**config.mk**
```make
export PLATFORM = asap7
export DESIGN_NAME = dmem_arbiter
export DESIGN_NICKNAME = d
export VERILOG_FILES = /design/src/rtl/dmem_arbiter.sv
export SDC_FILE = /design/constraint.sdc
export NUM_CORES = 1
export LEC_CHECK = 0
export BUFFER_PORTS_ARGS = -buffer_cell BUFx2_ASAP7_75t_R
export CORE_AREA = 1.5 1.5 14.1 14.3
export CORNER = TC
export CTS_CLUSTER_DIAMETER = 30
export DETAILED_ROUTE_END_ITERATION = 10
export DIE_AREA = 0 0 15.6 15.8
export MAX_ROUTING_LAYER = M5
export PLACE_DENSITY = 0.73
export SLEW_MARGIN = 20
export SYNTH_ARGS = -nofsm -noshare
export SYNTH_HDL_FRONTEND = slang
export SYNTH_SLANG_ARGS = --single-unit
```
**constraint.sdc**
```tcl
# times in ps, capacitances in fF
create_clock -name clk -period 290 [get_ports clk]
set_input_delay 14.5 -clock clk [delete_from_list [all_inputs] [get_ports clk]]
set_output_delay 14.5 -clock clk [all_outputs]
set_load 1 [all_outputs]
```
**src/rtl/dmem_arbiter.sv**
```systemverilog
// dmem_arbiter: round-robin/lockable two-port arbiter in front of a single-port word memory,
// with address checking and a registered one-cycle response per grant.
module dmem_arbiter #(
  parameter int DEPTH = 1024
) (
  input  logic        clk,
  input  logic        rst,
  input  logic        m0_req,
  input  logic        m0_we,
  input  logic        m0_lock,
  input  logic [31:0] m0_addr,
  input  logic [31:0] m0_wdata,
  input  logic        m1_req,
  input  logic        m1_we,
  input  logic        m1_lock,
  input  logic [31:0] m1_addr,
  input  logic [31:0] m1_wdata,
  output logic        m0_gnt,
  output logic        m0_rvalid,
  output logic [31:0] m0_rdata,
  output logic        m0_err,
  output logic        m1_gnt,
  output logic        m1_rvalid,
  output logic [31:0] m1_rdata,
  output logic        m1_err,
  output logic [31:0] mem_address,
  output logic [31:0] mem_write_data,
  output logic        mem_MemWrite,
  input  logic [31:0] mem_read_data
);
  typedef enum logic [1:0] {ARB, LOCK0, LOCK1} state_t;
  state_t      state_q, state_d;
  logic        last_q, last_d;
  logic        rvalid0_q, rvalid0_d, rvalid1_q, rvalid1_d;
  logic        err0_q, err0_d, err1_q, err1_d;
  logic [31:0] rdata0_q, rdata0_d, rdata1_q, rdata1_d;
  logic        gnt, bad, good, we;
  logic [31:0] addr, rsp_data;
  always_comb begin
    m0_gnt = !rst && m0_req && (state_q == LOCK0 || (state_q == ARB && (!m1_req || last_q)));
    m1_gnt = !rst && m1_req && (state_q == LOCK1 || (state_q == ARB && (!m0_req || !last_q)));
    gnt = m0_gnt || m1_gnt;
    addr = m1_gnt ? m1_addr : m0_addr;
    we = m1_gnt ? m1_we : m0_we;
    bad = addr[1:0] != 2'b00 || {2'b00, addr[31:2]} >= 32'(DEPTH);
    good = gnt && !bad;
    // bad accesses never reach the memory pins, so an out-of-range index cannot alias
    mem_address = good ? {2'b00, addr[31:2]} : '0;
    mem_write_data = good ? (m1_gnt ? m1_wdata : m0_wdata) : '0;
    mem_MemWrite = good && we;
    rsp_data = (good && !we) ? mem_read_data : '0;
    state_d = (m0_gnt && m0_lock) ? LOCK0 : (m1_gnt && m1_lock) ? LOCK1 : ARB;
    last_d = gnt ? m1_gnt : last_q;
    rvalid0_d = m0_gnt;
    rvalid1_d = m1_gnt;
    rdata0_d = m0_gnt ? rsp_data : '0;
    rdata1_d = m1_gnt ? rsp_data : '0;
    err0_d = m0_gnt && bad;
    err1_d = m1_gnt && bad;
  end
  always_ff @(posedge clk) begin
    if (rst) begin
      state_q <= ARB;
      last_q <= 1'b1;
      rvalid0_q <= 1'b0;
      rvalid1_q <= 1'b0;
      rdata0_q <= '0;
      rdata1_q <= '0;
      err0_q <= 1'b0;
      err1_q <= 1'b0;
    end else begin
      state_q <= state_d;
      last_q <= last_d;
      rvalid0_q <= rvalid0_d;
      rvalid1_q <= rvalid1_d;
      rdata0_q <= rdata0_d;
      rdata1_q <= rdata1_d;
      err0_q <= err0_d;
      err1_q <= err1_d;
    end
  end
  // responses are masked while rst is high so a pending pulse never escapes
  always_comb begin
    m0_rvalid = rvalid0_q && !rst;
    m1_rvalid = rvalid1_q && !rst;
    m0_rdata = rst ? '0 : rdata0_q;
    m1_rdata = rst ? '0 : rdata1_q;
    m0_err = err0_q && !rst;
    m1_err = err1_q && !rst;
  end
endmodule

```
==> reports/summary.txt, run 1 <==
Reg-to-Reg End - rdata1_q[21]
RSZ-0062 raised after global routing - true
largest net degree at the start of global routing - 69
cts bufs inserted - 9
M4 wire len - 289 um
Initial Util - 0.3937
Vias - 5803
CTS tree - done
die span in x - 15.60 um
HPWL Detailed - 1577 um
Routed WL per cell - 2.224 um
first-pass GRT wire length - 3006 um
startpoint type of the worst setup path - flop
XOR/XNOR share of the synthesized area - 0
flop2flop setup slack - 4 ps
H-tree depth - 3
# fillers - 741
Worst Hold End - rdata1_q[16]
peak supply drop - 2218 uV
# diodes - 0
setup TNS - -2251 ps
Critical Path RT - 276 ps
Area growth, synth to finish - 49.64%
vias per cell - 6.391
critical path peak fanout - 7
commonest non-fill, non-tap cell in the layout - BUFx2
f_max - 2.893 GHz
HP Class - input port to flop
combinational power share - 0.215
placement-stage cell area - 82.17 um^2
post-synthesis register bit count - 71
P per Cell Area - 6427 mW/mm^2
Sw Share - 0.2758
Final Total Pwr - 591.7 uW
Distinct cells, synth - 23
Final Worst Setup Slack - -55.68 ps
initial DRC count - 94
synthesized area - 61.53 um^2
synthesized-area fraction occupied by adder cells - 0
DRT Wirelength - 2019 um
Antenna Nets Post-Route - 0
Total GRT Usage - 0.1247
number of port buffers - 280
Core Area - 156.3 um^2
sequential area share after synthesis - 0.3365
Synth Area per Inst - 0.1346 um^2
cells on worst reg2reg path - 8
WP data arrival - 331 ps
CTS max path bufs - 2
Final setup violation count - 43
root buffer cell - BUFx4
utilization after layout - 0.5892
Die Y - 15.80 um
Post-synth ARST share - 0
Main synth FF type - DFFHQNx1
post-synthesis compound-gate area fraction - 0.2085
share of layout cells above drive strength 1 - 0.5674
fin area - 92.07 um^2
worst slew pin tran - 206.2 ps
area of the multi-input gates - 34.03 um^2
largest family of logic cells by synthesized area - simple AND/OR/NAND/NOR gates
hold_sp - mem_read_data[16]
gpl congestion - 0.6540
period utilization - 1.192
synthesized instance count - 457
WHS Path Cells - 4
most frequent cells in the layout - BUFx2 (316), NAND2x1 (86), NOR2x1 (76), DFFHQNx1 (71), BUFx3 (60)
failing checks - negative setup slack
row count - 46
M3 Routed Length - 846 um
hold slack - 3.020 ps
Psw - 163.2 uW
synth warn - 1
gr ovfl total - 0
Int Power - 428.4 uW
die area - 246.5 um^2
clock power share - 0.293
drc violations - 0
vias in the first global route - 5791
drt pass-1 iters - 4
Tmin final - 345.7 ps
Clock Latency Late Sink - 61 ps
M2 WL - 701 um
Reg power frac - 0.492
I/O pins - 303
outcome - complete, but fails checks
post-synthesis simple-gate area fraction - 0.3410
Worst Setup Path Type - flop to output pin
Leak Pwr - 0.08770 uW
max-cap violation count - 0
nets - 979
clock skew - 3.127 ps
Worst slew margin - 0.3556
Clock transition at path regs - 22 ps
reg2reg start - state_q[1]
register area - 20.70 um^2
Clock Sinks - 71
Worst Setup End Kind - output pin
Final Hold Viols - 0
fin. max-slew vios - 0
==> layout make-up <==
class	instances	area share
clock buffer	13	0.01362
clock inverter	3	0.002375
inverter	7	0.003642
multi-input combinational	304	0.3696
sequential	71	0.2249
tap	92	0.02914
tie	22	0.01045
timing repair buffer	396	0.3463
==> per-stage QoR <==
| stage | setup WS [ps] | instances |
|---|---|---|
| finish | -55.68 | 908 |
| global route | -68.97 | 908 |
| CTS | -56.14 | 902 |
| detailed placement | 10.07 | 805 |
| global placement | 13.77 | 805 |
| floorplan | 38.17 | 478 |
==> repair_timing <==
item | 4_1_cts | 5_1_grt
endpoints found under the setup margin | 43 | 45
hold buffers | 72 | 5
cloned | 2 | 0
gates resized for setup | 60 | 11
setup buffers | 7 | 1
pin swaps | 6 | 4
hold endpoints to repair | 67 | 5
==> cell usage after synthesis, types with 5 or more instances <==
master | number | area [um^2]
AOI221x1 | 43 | 8.777
DFFHQNx1 | 71 | 20.70
BUFx2 | 58 | 4.228
INVx1 | 6 | 0.2624
NOR2x1 | 76 | 6.648
OA211x2 | 32 | 3.732
BUFx3 | 5 | 0.4374
NAND2x1 | 89 | 7.786
OR4x1 | 12 | 1.225
AND4x1 | 33 | 3.368
==> kinds of logic after synthesis <==
kind of cell / after synthesis
AO/OA/AOI/OAI: 77
buffers and inverters: 81
flip-flops: 71
other: 1
AND/OR/NAND/NOR: 227
==> power by group through the flow <==
stage / registers, uW / clock network [uW] / logic, uW
after floorplan: 303 / 0 / 59.4
after global placement: 303 / 0 / 104
after detailed placement: 303 / 0 / 106
after CTS: 291 / 175 / 124
after global routing: 291 / 187 / 133
final: 291 / 174 / 127
==> worst max-delay path by stage <==
stage	startpoint	endpoint	slack, ps	cells past startpoint
after CTS	state_q[1]	mem_address[0]	-56	8
after global placement	state_q[1]	mem_write_data[27]	14	7
after floorplan	state_q[1]	rdata1_q[10]	38	6
after global routing	state_q[1]	mem_write_data[15]	-69	8
after detailed placement	state_q[1]	mem_write_data[26]	10	7
final	state_q[1]	mem_write_data[19]	-56	8
==> routing by layer <==
| metal | track usage | share of wire | up-vias |
|---|---|---|---|
| M2 | 0.1913 | 0.35 | 2888 |
| M7 | - | 0 | - |
| M6 | - | 0 | 0 |
| M3 | 0.1721 | 0.42 | 492 |
| M5 | 0.05280 | 0.090 | 0 |
| M4 | 0.05859 | 0.14 | 147 |
| M1 | - | - | 2276 |
==> registers in the layout, summed over array words and instances, names as in the netlist <==
register / flops
rvalid0_q: 1
state_q: 2
err1_q: 1
rdata1_q: 32
rdata0_q: 32
last_q: 1
err0_q: 1
rvalid1_q: 1
==> worst max-delay path, cell delays in order, from the launching register on <==
cell and delay [ps]:
DFFHQNx1 58, AND2x4 26, AO211x2 29, BUFx6f 19, OR4x2 45, BUFx6f 24, BUFx6f 22, AOI221x1 19
BUFx3 25
No activity file was read; power rests on OpenSTA's default activity.
==> inputs of run 2 (changes only) <==
--- a/config.mk
+++ b/config.mk
@@ -12,7 +12,7 @@
 export DETAILED_ROUTE_END_ITERATION = 10
 export DIE_AREA = 0 0 15.6 15.8
 export MAX_ROUTING_LAYER = M5
-export PLACE_DENSITY = 0.73
+export PLACE_DENSITY_LB_ADDON = 0.1
 export SLEW_MARGIN = 20
 export SYNTH_ARGS = -nofsm -noshare
 export SYNTH_HDL_FRONTEND = slang
==> reports/summary.txt, run 2 (synthesized netlist as in run 1, its figures left out) <==
CP most frequent cell - BUFx3
CP Cell Sequence - AND2x4 -> AO211x2 -> INVx3 -> BUFx3 -> BUFx16f -> NAND2x1 -> AOI221x1 -> BUFx3
gr ovfl total - 0 (unchanged)
Clock transition at path regs - 22 ps (about the same)
outcome - complete, but fails checks
startpoint type of the worst setup path - flop
initial DRC count - 104 (+11%)
Worst Hold End - rdata1_q[6]
Clock Latency Late Sink - 62 ps (about the same)
most frequent cells in the layout - BUFx2 (338), NOR2x1 (76), NAND2x1 (74), DFFHQNx1 (71), BUFx3 (49)
slowest CP cell - DFFHQNx1
Routed WL per cell - 2.222 um (about the same)
CP peak stage delay - 59 ps (about the same)
Worst Setup End Kind - output pin
Reg-to-Reg End - rdata1_q[25]
Core Area - 156.3 um^2 (unchanged)
# diodes - 0 (unchanged)
vias per cell - 6.284 (-1.7%)
WP data arrival - 352 ps (+21 ps)
flop2flop setup slack - -4 ps (-8 ps)
Vias - 5794 (-0.16%)
gpl congestion - 0.6885 (+5.3%)
f_max - 2.727 GHz (-5.7%)
Final Total Pwr - 660.0 uW (+12%)
drt pass-1 iters - 3 (-1)
cells on worst reg2reg path - 8 (unchanged)
M3 Routed Length - 901 um (+6.5%)
period utilization - 1.265 (+0.07254)
Critical Path RT - 276 ps (about the same)
clock skew - 3.393 ps (+0.2661 ps)
peak supply drop - 2695 uV (+21%)
drc violations - 0 (unchanged)
share of layout cells above drive strength 1 - 0.5880 (+0.02055)
Leak Pwr - 0.09392 uW (+7.1%)
commonest non-fill, non-tap cell in the layout - BUFx2
Worst Setup Path Type - flop to output pin
Final setup violation count - 50 (+16%)
max-cap violation count - 0 (unchanged)
first-pass GRT wire length - 2958 um (-1.6%)
Worst slew margin - 0.3639 (+0.008311)
die span in x - 15.60 um (unchanged)
Antenna Nets Post-Route - 0 (unchanged)
Final Hold Viols - 0 (unchanged)
RSZ-0062 raised after global routing - true
Initial Util - 0.3937 (unchanged)
die area - 246.5 um^2 (unchanged)
number of port buffers - 280 (unchanged)
row count - 46 (unchanged)
Final Worst Setup Slack - -76.72 ps (-21.04 ps)
I/O pins - 303 (unchanged)
cts bufs inserted - 9 (unchanged)
M2 WL - 676 um (-3.6%)
root buffer cell - BUFx4
Area growth, synth to finish - 54.79%
setup TNS - -2670 ps (-418.5 ps)
Top Registers - rdata0_q x32, rdata1_q x32, state_q x2
Tmin final - 366.7 ps (+21.04 ps)
largest net degree at the start of global routing - 69 (unchanged)
HP Class - input port to flop
HPWL Detailed - 1519 um (-3.7%)
critical path peak fanout - 38 (+31)
Clock Sinks - 71 (unchanged)
reg2reg start - state_q[1]
failing checks - negative setup slack
CTS max path bufs - 2 (unchanged)
hold_sp - mem_read_data[6]
M4 wire len - 261 um (-9.7%)
dpl ws - 8.974 ps (-1.093 ps)
fin. max-slew vios - 0 (unchanged)
CTS tree - done
Die Y - 15.80 um (unchanged)
H-tree depth - 3 (unchanged)
vias in the first global route - 5830 (+0.67%)
DRT Wirelength - 2049 um (+1.5%)
WHS Path Cells - 4 (unchanged)
Total GRT Usage - 0.1241 (-0.0005563)
nets - 993 (+1.4%)
P per Cell Area - 6930 mW/mm^2 (+7.8%)
worst slew pin tran - 203.6 ps (-2.659 ps)
-- run 2: changes by cell type in the layout (fill, tap and decap cells not counted), sizes merged --
| cell | change |
|---|---|
| INV | -1 |
| BUF | +15 |
-- run 2: area by class of cell --
cell class	instances	area [um^2]
Clock buffer	14	1.997
Inverter	7	0.3353
Timing Repair Buffer	410	33.67
Sequential cell	71	20.70
Tie cell	22	0.9623
Multi-Input combinational cell	304	34.72
Fill cell	875	61.03
Clock inverter	2	0.1750
Tap cell	92	2.683
-- run 2: worst max-delay path by stage --
| stage | start | endpoint | slack, ps | depth (start not counted) |
|---|---|---|---|---|
| finish | state_q[1] | mem_write_data[15] | -77 | 8 |
| global route | state_q[0] | mem_write_data[15] | -89 | 8 |
| CTS | state_q[1] | mem_write_data[28] | -58 | 8 |
| detailed placement | state_q[1] | mem_write_data[28] | 9 | 7 |
| global placement | state_q[1] | mem_write_data[28] | 13 | 7 |
| floorplan | state_q[1] | rdata1_q[10] | 38 | 6 |
-- run 2: repair_timing --
action,CTS,global route
resized for setup,65,26
hold endpoints to repair,67,8
setup buffers,7,0
endpoints found under the setup margin,44,53
hold buffers,89,8
pin swaps,4,1
cloned,7,3
-- run 2: where the power goes --
| part | switching [uW] | leakage (uW) | total (uW) | internal, uW |
|---|---|---|---|---|
| sequential | 0.996 | 0.0156 | 291 | 290 |
| clock | 105 | 0.00288 | 239 | 135 |
| combinational | 66.4 | 0.0755 | 130 | 63.6 |
-- run 2: routing by layer --
layer / part of all wire / GRT usage / vias to the layer above
M7: 0 / - / -
M6: 0 / - / 0
M5: 0.10 / 0.05794 / 0
M4: 0.13 / 0.05701 / 160
M3: 0.44 / 0.1794 / 457
M2: 0.33 / 0.1778 / 2873
M1: - / - / 2304
-- run 2: metrics by stage --
stage                     utilization  std cells  hold slack, ps  cell area, um^2
final                          0.6094        922           2.221            95.24
after CTS                      0.5930        911        0.007619            92.67
after global routing           0.6094        922         0.02506            95.24
after floorplan                     -        478           16.55            62.45
after detailed placement       0.5186        792           35.15            81.04
after global placement         0.5186        792           34.92            81.04
-- run 2: worst max-delay path: cells and delay by family, from the launching register on --
family / cells / cell delay [ps]
buffers and inverters: 4 / 89
flip-flops: 1 / 59
AO/OA/AOI/OAI: 2 / 53
AND/OR/NAND/NOR: 2 / 55
==> inputs of run 3 (changes only) <==
--- a/config.mk
+++ b/config.mk
@@ -8,6 +8,7 @@
 export BUFFER_PORTS_ARGS = -buffer_cell BUFx2_ASAP7_75t_R
 export CORE_AREA = 1.5 1.5 14.1 14.3
 export CORNER = TC
+export CTS_BUF_LIST = BUFx8_ASAP7_75t_R
 export CTS_CLUSTER_DIAMETER = 30
 export DETAILED_ROUTE_END_ITERATION = 10
 export DIE_AREA = 0 0 15.6 15.8
==> reports/summary.txt, run 3 (synthesized netlist as in run 1, its figures left out) <==
Final Worst Setup Slack - -45.34 ps (+31.38 ps)
H-tree depth - 3 (unchanged)
most frequent cells in the layout - BUFx2 (310), NAND2x1 (83), NOR2x1 (76), DFFHQNx1 (71), BUFx3 (49)
fin area - 91.75 um^2 (-3.7%)
WP data arrival - 321 ps (-31 ps)
gr ovfl total - 0 (unchanged)
worst setup path startpoint - state_q[1]
Clock transition at path regs - 15 ps (-7 ps)
failing checks - negative setup slack
commonest non-fill, non-tap cell in the layout - BUFx2
max-cap violation count - 0 (unchanged)
Antenna Nets Post-Route - 0 (unchanged)
startpoint type of the worst setup path - flop
# fillers - 858 (-1.9%)
setup TNS - -1770 ps (+899.6 ps)
Worst slew margin - 0.3846 (+0.02071)
Core Area - 156.3 um^2 (unchanged)
row count - 46 (unchanged)
dpl ws - 8.974 ps (unchanged)
utilization after layout - 0.5871 (-0.02230)
Top Registers - rdata0_q x32, rdata1_q x32, state_q x2
critical path peak fanout - 6 (-84%)
peak supply drop - 2957 uV (+9.7%)
outcome - complete, but fails checks
Final setup violation count - 43 (-14%)
hold slack - 11.58 ps (+9.356 ps)
drc violations - 0 (unchanged)
HPWL Detailed - 1519 um (unchanged)
Setup crit end - mem_write_data[28]
gpl congestion - 0.6885 (unchanged)
HP Class - input port to flop
flop2flop setup slack - 10 ps (+13 ps)
I/O pins - 303 (unchanged)
DRT Wirelength - 1985 um (-3.1%)
fin. max-slew vios - 0 (unchanged)
Total GRT Usage - 0.1234 (-0.0007065)
worst slew pin tran - 196.9 ps (-6.627 ps)
clock skew - 2.538 ps (-0.8555 ps)
cts bufs inserted - 9 (unchanged)
vias in the first global route - 5773 (-0.98%)
CTS tree - done
Critical Path RT - 276 ps (about the same)
Clock Latency Late Sink - 52 ps (-9 ps)
Worst Setup End Kind - output pin
RSZ-0062 raised after global routing - true
number of port buffers - 280 (unchanged)
initial DRC count - 122 (+17%)
Routed WL per cell - 2.228 um (+0.25%)
Vias - 5633 (-2.8%)
area of the multi-input gates - 34.19 um^2 (-1.5%)
Worst Setup Path Type - flop to output pin
share of layout cells above drive strength 1 - 0.5607 (-0.02725)
register area - 20.70 um^2 (unchanged)
first-pass GRT wire length - 2937 um (-0.71%)
largest net degree at the start of global routing - 69 (unchanged)
die area - 246.5 um^2 (unchanged)
Die Y - 15.80 um (unchanged)
f_max - 2.982 GHz (+9.4%)
CTS max path bufs - 2 (unchanged)
period utilization - 1.156 (-0.1082)
vias per cell - 6.322 (+0.60%)
placement-stage cell area - 81.04 um^2 (unchanged)
Final Hold Viols - 0 (unchanged)
# diodes - 0 (unchanged)
root buffer cell - BUFx8
P per Cell Area - 7175 mW/mm^2 (+3.5%)
Tmin final - 335.3 ps (-31.38 ps)
drt pass-1 iters - 4 (+1)
Leak Pwr - 0.08752 uW (-6.8%)
Initial Util - 0.3937 (unchanged)
nets - 962 (-3.1%)
Clock Sinks - 71 (unchanged)
die span in x - 15.60 um (unchanged)
Reg-to-Reg End - rdata0_q[31]
cells on worst reg2reg path - 7 (-1)
Area growth, synth to finish - 49.12%
reg2reg start - state_q[1]
## run 3: changes by cell type in the layout (fill, tap and decap cells not counted), sizes merged
cell  previous run  this run
BUF            424       390
INV              9        12
## run 3: final cells by class
class | instances | area share
tie cells | 22 | 0.01049
repair buffers | 379 | 0.3332
clock buffers | 11 | 0.02098
multi-input cells | 304 | 0.3726
clock inverters | 5 | 0.004132
inverters | 7 | 0.003655
flip-flops and latches | 71 | 0.2256
well taps | 92 | 0.02924
## run 3: worst max-delay path: stages, from the launching register on
cell and delay [ps]:
DFFHQNx1 57, AND2x4 24, AO211x2 31, INVx3 8, OR4x2 55, BUFx6f 28, BUFx12f 19, AOI221x1 18
BUFx3 25
## run 3: per-layer routing
metal / wire [um] / part of all wire / track usage
M7: 0 / 0 / -
M4: 264 / 0.13 / 0.05717
M2: 651 / 0.33 / 0.1761
M6: 0 / 0 / -
M3: 856 / 0.43 / 0.1772
M5: 212 / 0.11 / 0.05944
## run 3: per-stage QoR
step	power, uW	instances
global route	676.3	891
CTS	659.4	891
detailed placement	406.8	792
floorplan	362.6	478
global placement	405.4	792
finish	658.4	891
## run 3: timing repair
item                                   CTS  global route
setup buffers                            7             0
endpoints found under the hold margin   67             0
gates cloned                             7             0
setup endpoints to repair               43            44
hold buffers                            69             0
pin swaps                                4             0
resized for setup                       63             8
## run 3: how the worst min path moves through the flow
| stage | startpoint | end | cells past startpoint |
|---|---|---|---|
| after floorplan | mem_read_data[0] | rdata1_q[0] | 1 |
| after global placement | mem_read_data[21] | rdata1_q[21] | 2 |
| after detailed placement | mem_read_data[11] | rdata1_q[11] | 2 |
| after CTS | m1_req | rvalid0_q | 4 |
| after global routing | mem_read_data[26] | rdata1_q[26] | 4 |
| final | m1_req | rvalid0_q | 4 |
## run 3: report_power, final
part	internal [uW]	leakage [uW]	switching [uW]
clock network	135	0.00304	107
registers	293	0.0156	1.00
logic	59.0	0.0689	63.7
total	487	0.0875	172
